==> src/rtl/serial_word_receiver_pkg.sv <==
// Shared definitions for the serial word receiver slice.
//   state_t : receiver FSM states (IDLE waits for a framed bit, SHIFT collects bits)
//   DIR_MSB / DIR_LSB : values of the DIR input selecting bit order
package serial_word_receiver_pkg;

    typedef enum logic {
        ST_IDLE  = 1'b0,
        ST_SHIFT = 1'b1
    } state_t;

    localparam logic DIR_MSB = 1'b1;
    localparam logic DIR_LSB = 1'b0;

endpackage

==> src/rtl/serial_word_shifter.sv <==
// WIDTH-bit bidirectional shift register with a clear.
//   clk, rst : clock, synchronous active-high reset
//   clr      : start from an empty register (combined with en, the first bit lands on an empty word)
//   en       : shift one bit in this cycle
//   dir      : DIR_MSB shifts left (first bit ends at MSB), DIR_LSB shifts right (first bit ends at LSB)
//   sin      : serial bit to shift in
//   q        : current register contents
//   nxt      : value q takes on the next edge (lets the parent capture the completed word without delay)
module serial_word_shifter
    import serial_word_receiver_pkg::*;
#(
    parameter int WIDTH = 4
) (
    input  logic             clk,
    input  logic             rst,
    input  logic             clr,
    input  logic             en,
    input  logic             dir,
    input  logic             sin,
    output logic [WIDTH-1:0] q,
    output logic [WIDTH-1:0] nxt
);

    logic [WIDTH-1:0] base;

    always_comb begin
        base = clr ? '0 : q;
        nxt  = base;
        if (en) begin
            if (dir == DIR_MSB) begin
                nxt = {base[WIDTH-2:0], sin};
            end else begin
                nxt = {sin, base[WIDTH-1:1]};
            end
        end
    end

    always_ff @(posedge clk) begin
        if (rst) begin
            q <= '0;
        end else begin
            q <= nxt;
        end
    end

endmodule

==> src/rtl/serial_word_receiver.sv <==
// Serial-to-word receiver: assembles WIDTH framed serial bits into a word and
// offers it through a one-entry valid/ready holding register.
//   CLK, RST         : clock, synchronous active-high reset
//   SIN, SVALID      : serial bit and its strobe
//   FRAME            : marks the strobed bit as the first bit of a word
//   DIR              : bit order (1 MSB-first, 0 LSB-first), sampled on the framed bit only
//   DOUT, DVALID     : held word and its valid flag
//   DREADY           : consumer accepts DOUT when DVALID && DREADY
//   BUSY             : a partial word is being collected
//   OVERRUN          : sticky, a completed word was dropped because the holding register was full
//   ALIGNERR         : sticky, a partial word was discarded by an early FRAME
//   CLR_ERR          : clears the sticky flags (a coincident set event wins)
module serial_word_receiver
    import serial_word_receiver_pkg::*;
#(
    parameter int WIDTH = 4,
    parameter int CNTW  = 3
) (
    input  logic             CLK,
    input  logic             RST,
    input  logic             SIN,
    input  logic             SVALID,
    input  logic             FRAME,
    input  logic             DIR,
    output logic [WIDTH-1:0] DOUT,
    output logic             DVALID,
    input  logic             DREADY,
    output logic             BUSY,
    output logic             OVERRUN,
    output logic             ALIGNERR,
    input  logic             CLR_ERR
);

    state_t           state, state_n;
    logic [CNTW-1:0]  cnt, cnt_n;
    logic             dir_q;
    logic             dir_eff;
    logic             take_first;
    logic             shift_en;
    logic             complete;
    logic             set_align;
    logic             set_ovr;
    logic [WIDTH-1:0] sh_q;
    logic [WIDTH-1:0] word;

    // The framed bit must use the live DIR, later bits the latched one.
    assign take_first = SVALID & FRAME;
    assign dir_eff    = take_first ? DIR : dir_q;
    assign BUSY       = (state == ST_SHIFT);

    always_comb begin
        state_n   = state;
        cnt_n     = cnt;
        shift_en  = 1'b0;
        complete  = 1'b0;
        set_align = 1'b0;
        if (SVALID) begin
            if (FRAME) begin
                set_align = (state == ST_SHIFT);
                shift_en  = 1'b1;
                cnt_n     = CNTW'(1);
                state_n   = ST_SHIFT;
            end else if (state == ST_SHIFT) begin
                shift_en = 1'b1;
                if (cnt == CNTW'(WIDTH - 1)) begin
                    complete = 1'b1;
                    cnt_n    = '0;
                    state_n  = ST_IDLE;
                end else begin
                    cnt_n = cnt + CNTW'(1);
                end
            end
        end
    end

    assign set_ovr = complete & DVALID & ~DREADY;

    serial_word_shifter #(
        .WIDTH (WIDTH)
    ) u_shifter (
        .clk (CLK),
        .rst (RST),
        .clr (take_first),
        .en  (shift_en),
        .dir (dir_eff),
        .sin (SIN),
        .q   (sh_q),
        .nxt (word)
    );

    always_ff @(posedge CLK) begin
        if (RST) begin
            state    <= ST_IDLE;
            cnt      <= '0;
            dir_q    <= DIR_LSB;
            DOUT     <= '0;
            DVALID   <= 1'b0;
            OVERRUN  <= 1'b0;
            ALIGNERR <= 1'b0;
        end else begin
            state <= state_n;
            cnt   <= cnt_n;
            if (take_first) begin
                dir_q <= DIR;
            end
            if (complete) begin
                if (!DVALID || DREADY) begin
                    DOUT   <= word;
                    DVALID <= 1'b1;
                end
            end else if (DVALID && DREADY) begin
                DVALID <= 1'b0;
            end
            OVERRUN  <= (OVERRUN  & ~CLR_ERR) | set_ovr;
            ALIGNERR <= (ALIGNERR & ~CLR_ERR) | set_align;
        end
    end

endmodule

==> config.mk <==
export PLATFORM = ihp-sg13g2
export DESIGN_NAME = serial_word_receiver
export DESIGN_NICKNAME = d
export VERILOG_FILES = /design/src/rtl/serial_word_receiver_pkg.sv /design/src/rtl/serial_word_shifter.sv /design/src/rtl/serial_word_receiver.sv
export SDC_FILE = /design/constraint.sdc
export NUM_CORES = 1
export LEC_CHECK = 0
export BUFFER_PORTS_ARGS = -buffer_cell sg13g2_buf_2
export CORE_AREA = 18 18 81 84
export CTS_BUF_LIST = sg13g2_buf_2
export DETAILED_ROUTE_END_ITERATION = 10
export DIE_AREA = 0 0 99 102
export SLEW_MARGIN = 20
export SYNTH_ARGS = -nofsm -noshare
export SYNTH_HDL_FRONTEND = slang
export SYNTH_SLANG_ARGS = --single-unit
==> constraint.sdc <==
create_clock -name CLK -period 0.9 [get_ports CLK]
set_input_delay 0.18 -clock CLK [delete_from_list [all_inputs] [get_ports CLK]]
set_output_delay 0.18 -clock CLK [all_outputs]
set_load 0.02 [all_outputs]
* Word-level counts from Yosys, hierarchy flattened *
Index checks and enable logic that the tools add are counted.

operators by class
  shift operators = 0
  bitwise operators = 9
  add/sub/neg operators = 1
  div/mod/pow operators = 0
  $mul = 0
  multiplexer cells = 22
  equality and inequality tests = 2
  reductions and logical operators = 8
  $lt $le $gt $ge = 0

operator list
  kind                 count
  $mux 1               16
  $mux 4               3
  $mux 3               3
  $reduce_and 2->1     3
  $and 1x1->1          5
  $reduce_bool 2->1    2
  $add 3x1->3 const B  1
  $eq 3x2->1 const B   1
  $ne 2x1->1 const B   1
  $not 1->1            2
  $or 1x1->1           2
  $logic_and 1x1->1    1
  $logic_not 1->1      1
  $logic_or 1x1->1     1

word-level totals
  bits in latches = 0
  output and inout port bits = 8
  bits in writable memories = 0
  register bits after elaboration = 16
  memories = 0
  word-level logic and storage cells = 50
  input bits = 8
  memory bits (read-only) = 0

* Logic depth before layout (Yosys ltp) *
Gate-level depths: netlist (run 1).

  depth in word-level cells = 8
  mapped depth = 4
  mapped depth without buffers = 4

* Cells and area by module *
From an unflattened synthesis (run 1), not the netlist that was laid out.

unflattened totals
  cells, all modules = 89
  area total of the unflattened synthesis = 1551.2 sq um

modules (own cells, without submodules)
  module                sequential area each (sq um)  times used  cells each  area each (sq um)
  serial_word_receiver  587.9                         1           59          1063.2
  serial_word_shifter   196.0                         1           30          488.0

* Least setup slack after synthesis (run 1) *
OpenSTA, ideal clock, no wires.

  path type = register to register
  start = register state (netlist: BUSY)
  end = register DOUT[3]
  library setup time = 0.132 ns
  stages on the path, launching flop included = 5
  setup slack = -0.046 ns
  period minus slack after synthesis = 0.946 ns
  arrival = 0.815 ns
  required time = 0.768 ns
  path buffers = 0
  path through = dfrbpq_1 nand3b_1 nor3_2 and2_1 a221oi_1

between the ends
  longest elaborated chain between the ends = 4
  elaborated cells between the ends (all ways) = 8
  those cells by class = 7 x mux; 1 x reduce/logical

ends and longest elaborated chain
  element                                            line                         RTL
  from (decl)                                        serial_word_receiver.sv:34   state_t state, state_n;
  from (signal assigned)                             serial_word_receiver.sv:101  state <= state_n;
  $mux 1                                             serial_word_receiver.sv:63   end else if (state == ST_SHIFT) begin
  $mux 1                                             serial_word_receiver.sv:58   if (FRAME) begin
  $mux 1                                             serial_word_receiver.sv:57   if (SVALID) begin
  $mux 4 / $reduce_and 2->1 (equally long branches)  -
  to (signal assigned)                               serial_word_receiver.sv:108  DOUT <= word;
  to (decl)                                          serial_word_receiver.sv:25   output logic [WIDTH-1:0] DOUT,

Parallel ways exist; a longest one is shown, timed or not.
A chain may end at the register's enable or synchronous reset.

* Worst setup path after layout (run 1) *
  start = register cnt[0]
  end = register DOUT[3]

between the ends
  longest elaborated chain between the ends = 6

ends and longest elaborated chain
  element                     line                         RTL
  from (decl)                 serial_word_receiver.sv:35   logic [CNTW-1:0] cnt, cnt_n;
  from (signal assigned)      serial_word_receiver.sv:102  cnt <= cnt_n;
  $eq 3x2->1                  serial_word_receiver.sv:65   if (cnt == CNTW'(WIDTH - 1)) begin
  $mux 1                      serial_word_receiver.sv:65
  $mux 1                      serial_word_receiver.sv:63
  $mux 1                      serial_word_receiver.sv:58
  $mux 1                      serial_word_receiver.sv:57
  $reduce_and 2->1 (no line)  -

No other way between the ends.

==> flow_metrics.env, run 1 <==
export IMPL_dr_wl_metal4_um=59
export IMPL_clkPwrFrac_pct=24.1
export IMPL_cts_sinks=16
export IMPL_hold_viol=0
export IMPL_grt_pass1_vias=681
export IMPL_start_kind="register"
export IMPL_final_seq_area_sq_um=786
export IMPL_ioPinCount=16
export IMPL_start_util_pct=34.5
export IMPL_min_period_ns=0.881
export IMPL_fin_tns_setup_ns=0
export IMPL_drt_vias_per_instance=5.09
export IMPL_ir_drop_mv=4.01
export IMPL_setup_viol=0
export IMPL_swShare_pct=16.2
export IMPL_ys_ff_latch=16
export IMPL_cts_root_buf="buf_2"
export IMPL_slew_headroom_pct=91.5
export IMPL_fill_cells=258
export IMPL_syn_avg_cell_area_sq_um=16.9
export IMPL_cts_made_buffers=5
export IMPL_post_drt_wl_per_cell_um=18.3
export IMPL_place_worst_setup_slack_ns=-0.0332
export IMPL_cts_buffer_depth=2
export IMPL_rsz0062_at_grt="yes"
export IMPL_dieArea_sq_mm=0.0101
export IMPL_synth_warnings=1
export IMPL_rows=17
export IMPL_place_congestion=0.512
export IMPL_wl_metal3_um=1040
export IMPL_die_w_um=99
export IMPL_drc=0
export IMPL_worstSetupPathType="reg -> reg"
export IMPL_grt_pass1_wl_um=4040
export IMPL_synth_distinct_cells=20
export IMPL_intPower_uw=1190
export IMPL_wl_metal2_um=1410
export IMPL_dpl_hpwl_um=2010
export IMPL_layout_setup_ws_ns=0.0194
export IMPL_fin_worst_skew_ns=0.0107
export IMPL_ctsHoldBuffers=0
export IMPL_grt_overflow=0
export IMPL_switchingPower_uw=231
export IMPL_cts_htree_levels=2
export IMPL_io_buffers=15
export IMPL_p_per_area_mw_per_mm2=774
export IMPL_status="finished clean"
export IMPL_final_util_pct=45.8
export IMPL_finalPower_uw=1420
export IMPL_core_region_area_sq_mm=0.00401
export IMPL_maxCapViolCount=0
export IMPL_fin_crit_sh_pct=97.8
export IMPL_drt_iter0_drc=36
export IMPL_synth_cells=82
export IMPL_clk_insertion_delay_late_ns=0.19
export IMPL_critPathRequiredTime_ns=0.96
export IMPL_tightest_slew_ns=0.213
export IMPL_wl_um=2510
export IMPL_syn2layout_area_growth_pct=32.8
export IMPL_taps=0
export IMPL_yosysSeqAreaShare_pct=56.6
export IMPL_syn_cell_area_sq_mm=0.00138
export IMPL_dr_pass1_iters=4
export IMPL_cp_data_arrival_time_ns=0.94
export IMPL_num_antenna_cells=0
export IMPL_grtUsageTotal_pct=3.89
export IMPL_multi_input_comb_area_sq_um=543
export IMPL_p_comb_share_pct=6.6
export IMPL_leakage_uw=0.139
export IMPL_path_clk_slew_ns=0.06
export IMPL_vias=697
export IMPL_antenna_found_initial=0
export IMPL_drive_gt1_share_pct=20.4
export IMPL_cp_end_kind="register"
export IMPL_grt_max_degree=9
export IMPL_die_h_um=102
export IMPL_p_seq_share_pct=69.3
export IMPL_cts_tree="done"
export IMPL_num_nets_final=144
export IMPL_drv_fanout=0
export IMPL_slew_viol_final=0
export IMPL_ant_nets=0
export IMPL_top_layer_used="Metal4"
export IMPL_hp_class="in -> reg"
export IMPL_cp_max_fo=6
export IMPL_clock_fmax_ghz=1.14
## path summary, 6_finish.rpt
path | slack, ns | to | depth (start not counted) | startpoint
max reg2reg | 0.02 | DOUT[3] | 4 | cnt[0]
min | 0.17 | cnt[0] | 2 | RST
max | 0.02 | DOUT[3] | 4 | cnt[0]
min reg2reg | 0.27 | cnt[2] | 1 | cnt[2]
## per-layer routing
metal / vias up / GRT usage, %
Metal4: 0 / 0
Metal3: 14 / 5.72
Metal2: 295 / 10.3
Metal1: 388 / -
Metal5: - / 0
## through the flow
| step | std cells | cell area, sq um | hold slack [ns] |
|---|---|---|---|
| floorplan | 97 | 1500 | 0.252 |
| global placement | 127 | 1740 | 0.265 |
| detailed placement | 127 | 1740 | 0.266 |
| CTS | 135 | 1810 | 0.170 |
| global route | 137 | 1840 | 0.171 |
| finish | 137 | 1840 | 0.170 |
## kinds of logic after synthesis
logic type	count (synthesis)	synth area share, %
other	1	0.524
buffers and inverters	11	4.46
AND/OR/NAND/NOR	31	19.9
multiplexers	2	2.62
AO/OA/AOI/OAI	21	15.8
flip-flops	16	56.6
## synth_stat cells, drive strengths merged
cell type | number | area, sq um
nor2 | 10 | 72.6
or2 | 2 | 18.1
nand3 | 1 | 9.07
nand3b | 2 | 25.4
dfrbpq | 16 | 784
a221oi | 4 | 58.1
nor3 | 2 | 25.4
nand2b | 2 | 18.1
tiehi | 1 | 7.26
buf | 1 | 7.26
nor2b | 2 | 18.1
or3 | 1 | 14.5
inv | 10 | 54.4
a21oi | 8 | 72.6
nand2 | 4 | 29.0
o21ai | 5 | 45.4
a22oi | 4 | 43.4
mux2 | 2 | 36.3
and2 | 5 | 45.4
## power groups by stage
stage	registers (uW)	clock network, uW	logic [uW]
5_1_grt	985	381	108
3_3_place_gp	1000	0	87.2
3_5_place_dp	1000	0	88.9
6_report	986	342	94.4
4_1_cts	986	348	89.2
2_1_floorplan	1000	0	45.1
## area by class of cell
type | instances | share of cell area, %
sequential | 16 | 42.7
inverter | 10 | 2.96
multi-input combinational | 54 | 29.5
clock buffer | 8 | 3.95
timing repair buffer | 33 | 14.5
tie | 16 | 6.32
## registers in the layout, indices dropped and copies added (netlist names)
name         count
DOUT             4
u_shifter.q      4
cnt              3
ALIGNERR         1
BUSY             1
DVALID           1
OVERRUN          1
dir_q            1
## critical path: stages (launching register included)
cell and delay (ns):
dfrbpq_1 0.19, nand3b_1 0.16, nor3_2 0.20, and2_1 0.13
a221oi_1 0.06
## cell usage in the layout (no fill, tap or decap), types with 2 or more instances in the layout
cell type	n
or2_1	2
a22oi_1	4
dfrbpq_1	15
nand3b_1	2
a221oi_1	4
a21oi_1	8
nand2_1	4
nor2_1	9
buf_2	23
nor2b_1	2
o21ai_1	5
nor3_2	2
inv_1	10
tiehi	16
mux2_1	2
buf_1	18
nand2b_1	2
and2_1	5
## timing repair
action,CTS,global route
setup endpoints to repair,0,8
hold endpoints to repair,0,0
resized for setup,0,2
setup buffers,0,2
No activity file was read; power rests on OpenSTA's default activity.
==> run 2, diff against run 1 <==
Settings changed: REMOVE_ABC_BUFFERS set to 1.
==> flow_metrics.env, run 2 (synthesized netlist as in run 1, its figures left out) <==
export IMPL_dpl_hpwl_um=2020
export IMPL_wl_metal2_um=1360
export IMPL_final_cells=136
export IMPL_ir_drop_mv=5.57
export IMPL_cp_data_arrival_time_ns=0.96
export IMPL_core_region_area_sq_mm=0.00401
export IMPL_critical_path_max_stage_delay_ns=0.23
export IMPL_fin_crit_sh_pct=101
export IMPL_clk_insertion_delay_late_ns=0.18
export IMPL_cts_sinks=16
export IMPL_die_h_um=102
export IMPL_drt_iter0_drc=46
export IMPL_rows=17
export IMPL_start_kind="register"
export IMPL_tightest_slew_ns=0.206
export IMPL_grt_overflow=0
export IMPL_grt_pass1_vias=736
export IMPL_reg_largest_list="DOUT: 4 flops, u_shifter.q: 4 flops, cnt: 3 flops"
export IMPL_post_drt_wl_per_cell_um=18.4
export IMPL_r2r_setup_slack_ns=-0.006
export IMPL_hold_end="ALIGNERR"
export IMPL_vias=697
export IMPL_drc=0
export IMPL_hold_viol=0
export IMPL_final_util_pct=45.7
export IMPL_maxCapViolCount=0
export IMPL_status="finished, violations left"
export IMPL_dieArea_sq_mm=0.0101
export IMPL_critPathRequiredTime_ns=0.95
export IMPL_final_cell_mix="22 x buf_2, 17 x buf_1, 16 x tiehi"
export IMPL_grt_max_degree=9
export IMPL_cts_tree="done"
export IMPL_io_buffers=15
export IMPL_worstSetupPathType="reg -> reg"
export IMPL_path_buf_inv=0
export IMPL_num_antenna_cells=0
export IMPL_path_cells="nand3b_1 -> nor3_2 -> and2_1 -> a221oi_1"
export IMPL_num_nets_final=146
export IMPL_fin_worst_skew_ns=0.00575
export IMPL_failed_checks="setup timing"
export IMPL_antenna_found_initial=0
export IMPL_timing_rr_start="BUSY"
export IMPL_drive_gt1_share_pct=19.9
export IMPL_clock_fmax_ghz=1.10
export IMPL_die_w_um=99
export IMPL_layout_setup_ws_ns=-0.00611
export IMPL_hp_class="in -> reg"
export IMPL_crit_family="simple AND/OR/NAND/NOR gates"
export IMPL_hold_depth=2
export IMPL_wl_metal3_um=1080
export IMPL_drv_fanout=0
export IMPL_grt_pass1_wl_um=4180
export IMPL_fill_cells=252
export IMPL_cp_max_fo=6
export IMPL_drt_vias_per_instance=5.13
export IMPL_slew_headroom_pct=91.8
export IMPL_cts_made_buffers=5
export IMPL_reg2reg_to="DOUT[3]"
export IMPL_place_worst_setup_slack_ns=-0.0786
export IMPL_rsz0062_at_grt="yes"
export IMPL_ioPinCount=16
export IMPL_dp_cells=128
export IMPL_min_period_ns=0.906
export IMPL_grtUsageTotal_pct=3.91
export IMPL_leakage_uw=0.141
export IMPL_final_common_cell="buf_2"
export IMPL_cp_end_kind="register"
export IMPL_top_layer_used="Metal4"
export IMPL_dr_wl_metal4_um=58
export IMPL_path_clk_slew_ns=0.05
export IMPL_start_util_pct=34.5
export IMPL_dr_pass1_iters=4
export IMPL_cts_root_buf="buf_2"
export IMPL_hold_path_startpoint="RST"
export IMPL_taps=0
export IMPL_reg2reg_depth=4
export IMPL_setup_viol=1
export IMPL_syn2layout_area_growth_pct=32.4
export IMPL_cts_htree_levels=2
export IMPL_ant_nets=0
export IMPL_p_per_area_mw_per_mm2=734
export IMPL_finalPower_uw=1350
export IMPL_cts_buffer_depth=2
export IMPL_slew_viol_final=0
export IMPL_crit_start="BUSY"
export IMPL_wl_um=2500
export IMPL_place_congestion=0.479
export IMPL_critPathSlowestCell="nor3_2"
export IMPL_ctsHoldBuffers=0
[run 2: changes by cell type in the layout (fill, tap and decap cells not counted)]
cell	previous run	this run
buf_4	0	1
nor2_2	1	0
nor2_1	9	10
buf_1	18	17
buf_2	23	22
[run 2: layer usage]
layer | track usage, % | vias up
Metal1 | - | 385
Metal2 | 10.0 | 299
Metal3 | 6.02 | 13
Metal4 | 0 | 0
Metal5 | 0 | -
[run 2: final cells by class]
cell class / instances / area, sq um / area share, %
tie: 16 / 116 / 6.34
clock buffer: 5 / 45.4 / 2.48
sequential: 16 / 786 / 42.9
timing repair buffer: 35 / 292 / 15.9
multi-input combinational: 54 / 539 / 29.4
inverter: 10 / 54.4 / 2.97
[run 2: worst register-to-register path, stage delays in order (launching register included)]
cell and delay (ns):
dfrbpq_2 0.19, nand3b_1 0.16, nor3_2 0.23, and2_1 0.14
a221oi_1 0.06
[run 2: worst max-delay path by stage]
stage / slack, ns / depth (start not counted) / endpoint
after global placement: -0.01 / 5 / DOUT[3]
final: -0.006 / 4 / DOUT[3]
after floorplan: -0.05 / 4 / DOUT[3]
after detailed placement: -0.08 / 5 / DOUT[3]
after global routing: -0.07 / 5 / DOUT[2]
after CTS: -0.0002 / 4 / DOUT[3]
[run 2: report_power, final]
part           switching, uW  internal, uW
registers               6.07           980
logic                   55.0          41.9
clock network            153           110
[run 2: metrics by stage]
| stage | area [sq um] | hold slack [ns] | setup TNS (ns) |
|---|---|---|---|
| after detailed placement | 1750 | 0.265 | -0.251 |
| final | 1830 | 0.188 | -0.00611 |
| after global routing | 1830 | 0.185 | -0.313 |
| after global placement | 1750 | 0.264 | -0.0264 |
| after floorplan | 1490 | 0.233 | -0.0903 |
| after CTS | 1820 | 0.194 | -0.000174 |
[run 2: repair_timing]
| item | in CTS | in global routing |
|---|---|---|
| hold endpoints to repair | 0 | 0 |
| pin swaps | 4 | 2 |
| gates resized for setup | 1 | 2 |
| setup buffers | 3 | 0 |
| endpoints found under the setup margin | 5 | 9 |
==> run 3, diff against run 2 <==
Settings changed: CELL_PAD_IN_SITES_DETAIL_PLACEMENT set to 1, CELL_PAD_IN_SITES_GLOBAL_PLACEMENT set to 1, PLACE_DENSITY set to 0.79.
==> flow_metrics.env, run 3 (synthesized netlist as in run 1, its figures left out) <==
export IMPL_status="finished clean"
export IMPL_crit_family="simple AND/OR/NAND/NOR gates"
export IMPL_dr_pass1_iters=4
export IMPL_hold_viol=0
export IMPL_grt_pass1_vias=754
export IMPL_cp_max_fo=5
export IMPL_intPower_uw=1140
export IMPL_clkPwrFrac_pct=19.9
export IMPL_die_w_um=99
export IMPL_cts_htree_levels=2
export IMPL_fin_worst_skew_ns=0.00258
export IMPL_p_per_area_mw_per_mm2=728
export IMPL_critical_path_max_stage_delay_ns=0.19
export IMPL_start_util_pct=34.5
export IMPL_taps=0
export IMPL_die_h_um=102
export IMPL_final_cell_mix="24 x buf_2, 16 x tiehi, 14 x dfrbpq_1"
export IMPL_start_kind="register"
export IMPL_drv_fanout=0
export IMPL_grt_overflow=0
export IMPL_maxCapViolCount=0
export IMPL_dieArea_sq_mm=0.0101
export IMPL_path_clk_slew_ns=0.05
export IMPL_fin_crit_sh_pct=99.6
export IMPL_grt_max_degree=9
export IMPL_fin_tns_setup_ns=0
export IMPL_swShare_pct=16.6
export IMPL_place_congestion=0.475
export IMPL_p_seq_share_pct=72.4
export IMPL_dpl_hpwl_um=2220
export IMPL_cp_data_arrival_time_ns=0.97
export IMPL_path_buf_inv=2
export IMPL_reg_largest_list="DOUT: 4 flops, u_shifter.q: 4 flops, cnt: 3 flops"
export IMPL_cts_sinks=16
export IMPL_wl_um=2880
export IMPL_cts_made_buffers=5
export IMPL_final_util_pct=46.6
export IMPL_cts_buffer_depth=2
export IMPL_min_period_ns=0.897
export IMPL_placed_area_sq_mm=0.00175
export IMPL_final_common_cell="buf_2"
export IMPL_vias=684
export IMPL_num_antenna_cells=0
export IMPL_rows=17
export IMPL_switchingPower_uw=226
export IMPL_drc=0
export IMPL_core_region_area_sq_mm=0.00401
export IMPL_io_buffers=15
export IMPL_ant_nets=0
export IMPL_clock_fmax_ghz=1.12
export IMPL_antenna_found_initial=0
export IMPL_ctsHoldBuffers=0
export IMPL_critPathRequiredTime_ns=0.97
export IMPL_clk_insertion_delay_late_ns=0.19
export IMPL_grtUsageTotal_pct=4.55
export IMPL_rsz0062_at_grt="yes"
export IMPL_leakage_uw=0.130
export IMPL_stdcell_area_sq_mm=0.00187
export IMPL_grt_pass1_wl_um=4690
export IMPL_ioPinCount=16
export IMPL_num_nets_final=145
export IMPL_cts_tree="done"
export IMPL_drt_iter0_drc=74
export IMPL_fill_cells=287
export IMPL_slew_viol_final=0
export IMPL_setup_viol=0
export IMPL_tightest_slew_ns=0.196
export IMPL_syn2layout_area_growth_pct=35.0
export IMPL_hp_class="in -> reg"
export IMPL_drt_vias_per_instance=5.07
export IMPL_post_drt_wl_per_cell_um=21.3
export IMPL_cts_root_buf="buf_2"
export IMPL_p_comb_share_pct=7.7
export IMPL_worstSetupPathType="reg -> reg"
export IMPL_critPathSlowestCell="dfrbpq_2"
export IMPL_ir_drop_mv=4.00
export IMPL_drive_gt1_share_pct=25.9
export IMPL_path_cells="nand3b_1 -> buf_4 -> nor3_2 -> buf_2 -> a21oi_2"
export IMPL_slew_headroom_pct=92.2
export IMPL_cp_end_kind="register"
run 3: cell types whose count changed in the layout (fill, tap and decap cells not counted), sizes merged:
cell | previous run | this run
buf | 40 | 39
run 3: through the flow:
| stage | cells | setup slack, ns | total power (uW) | hold WS (ns) |
|---|---|---|---|---|
| 2_1_floorplan | 96 | -0.0462 | 1050 | 0.233 |
| 3_3_place_gp | 127 | -0.0712 | 1090 | 0.264 |
| 3_5_place_dp | 127 | -0.113 | 1090 | 0.267 |
| 4_1_cts | 133 | -0.00334 | 1360 | 0.173 |
| 5_1_grt | 135 | -0.0663 | 1420 | 0.161 |
| 6_report | 135 | 0.00328 | 1360 | 0.183 |
run 3: timing repair:
item,CTS,global route
gates resized for setup,3,7
setup buffers,1,2
pin swaps,2,5
setup endpoints to repair,5,5
gates cloned,0,0
run 3: layer usage:
metal   wire length [um]  GRT usage, %  vias up
Metal5                 0             0        -
Metal4                18             0        0
Metal3              1100          6.17        8
Metal2              1760          12.7      294
Metal1                 -             -      382
run 3: path summary, 6_finish.rpt:
path	start	cells after the start	slack, ns	end
max	cnt[2]	5	0.003	DOUT[2]
min reg2reg	cnt[2]	1	0.28	cnt[2]
min	RST	2	0.18	DOUT[3]
max reg2reg	cnt[2]	5	0.003	DOUT[2]
run 3: final cells by class:
class	count	area, sq um	area share (%)
clock buffers	5	45.4	2.43
inverters	10	54.4	2.91
multi-input cells	54	553	29.6
flip-flops and latches	16	787	42.1
tie cells	16	116	6.21
repair buffers	34	312	16.7
run 3: worst reg2reg max path: stages (launching register included):
cell	delay (ns)
dfrbpq_2	0.19
nand3b_1	0.10
buf_4	0.10
nor3_2	0.19
buf_2	0.15
a21oi_2	0.06
run 3: power by group through the flow:
stage          sequential (uW)  clock [uW]  combinational, uW
2_1_floorplan             1000           0               42.1
3_3_place_gp               999           0               91.6
3_5_place_dp               999           0               94.5
4_1_cts                    985         278               97.3
5_1_grt                    984         318                118
6_report                   986         271                105
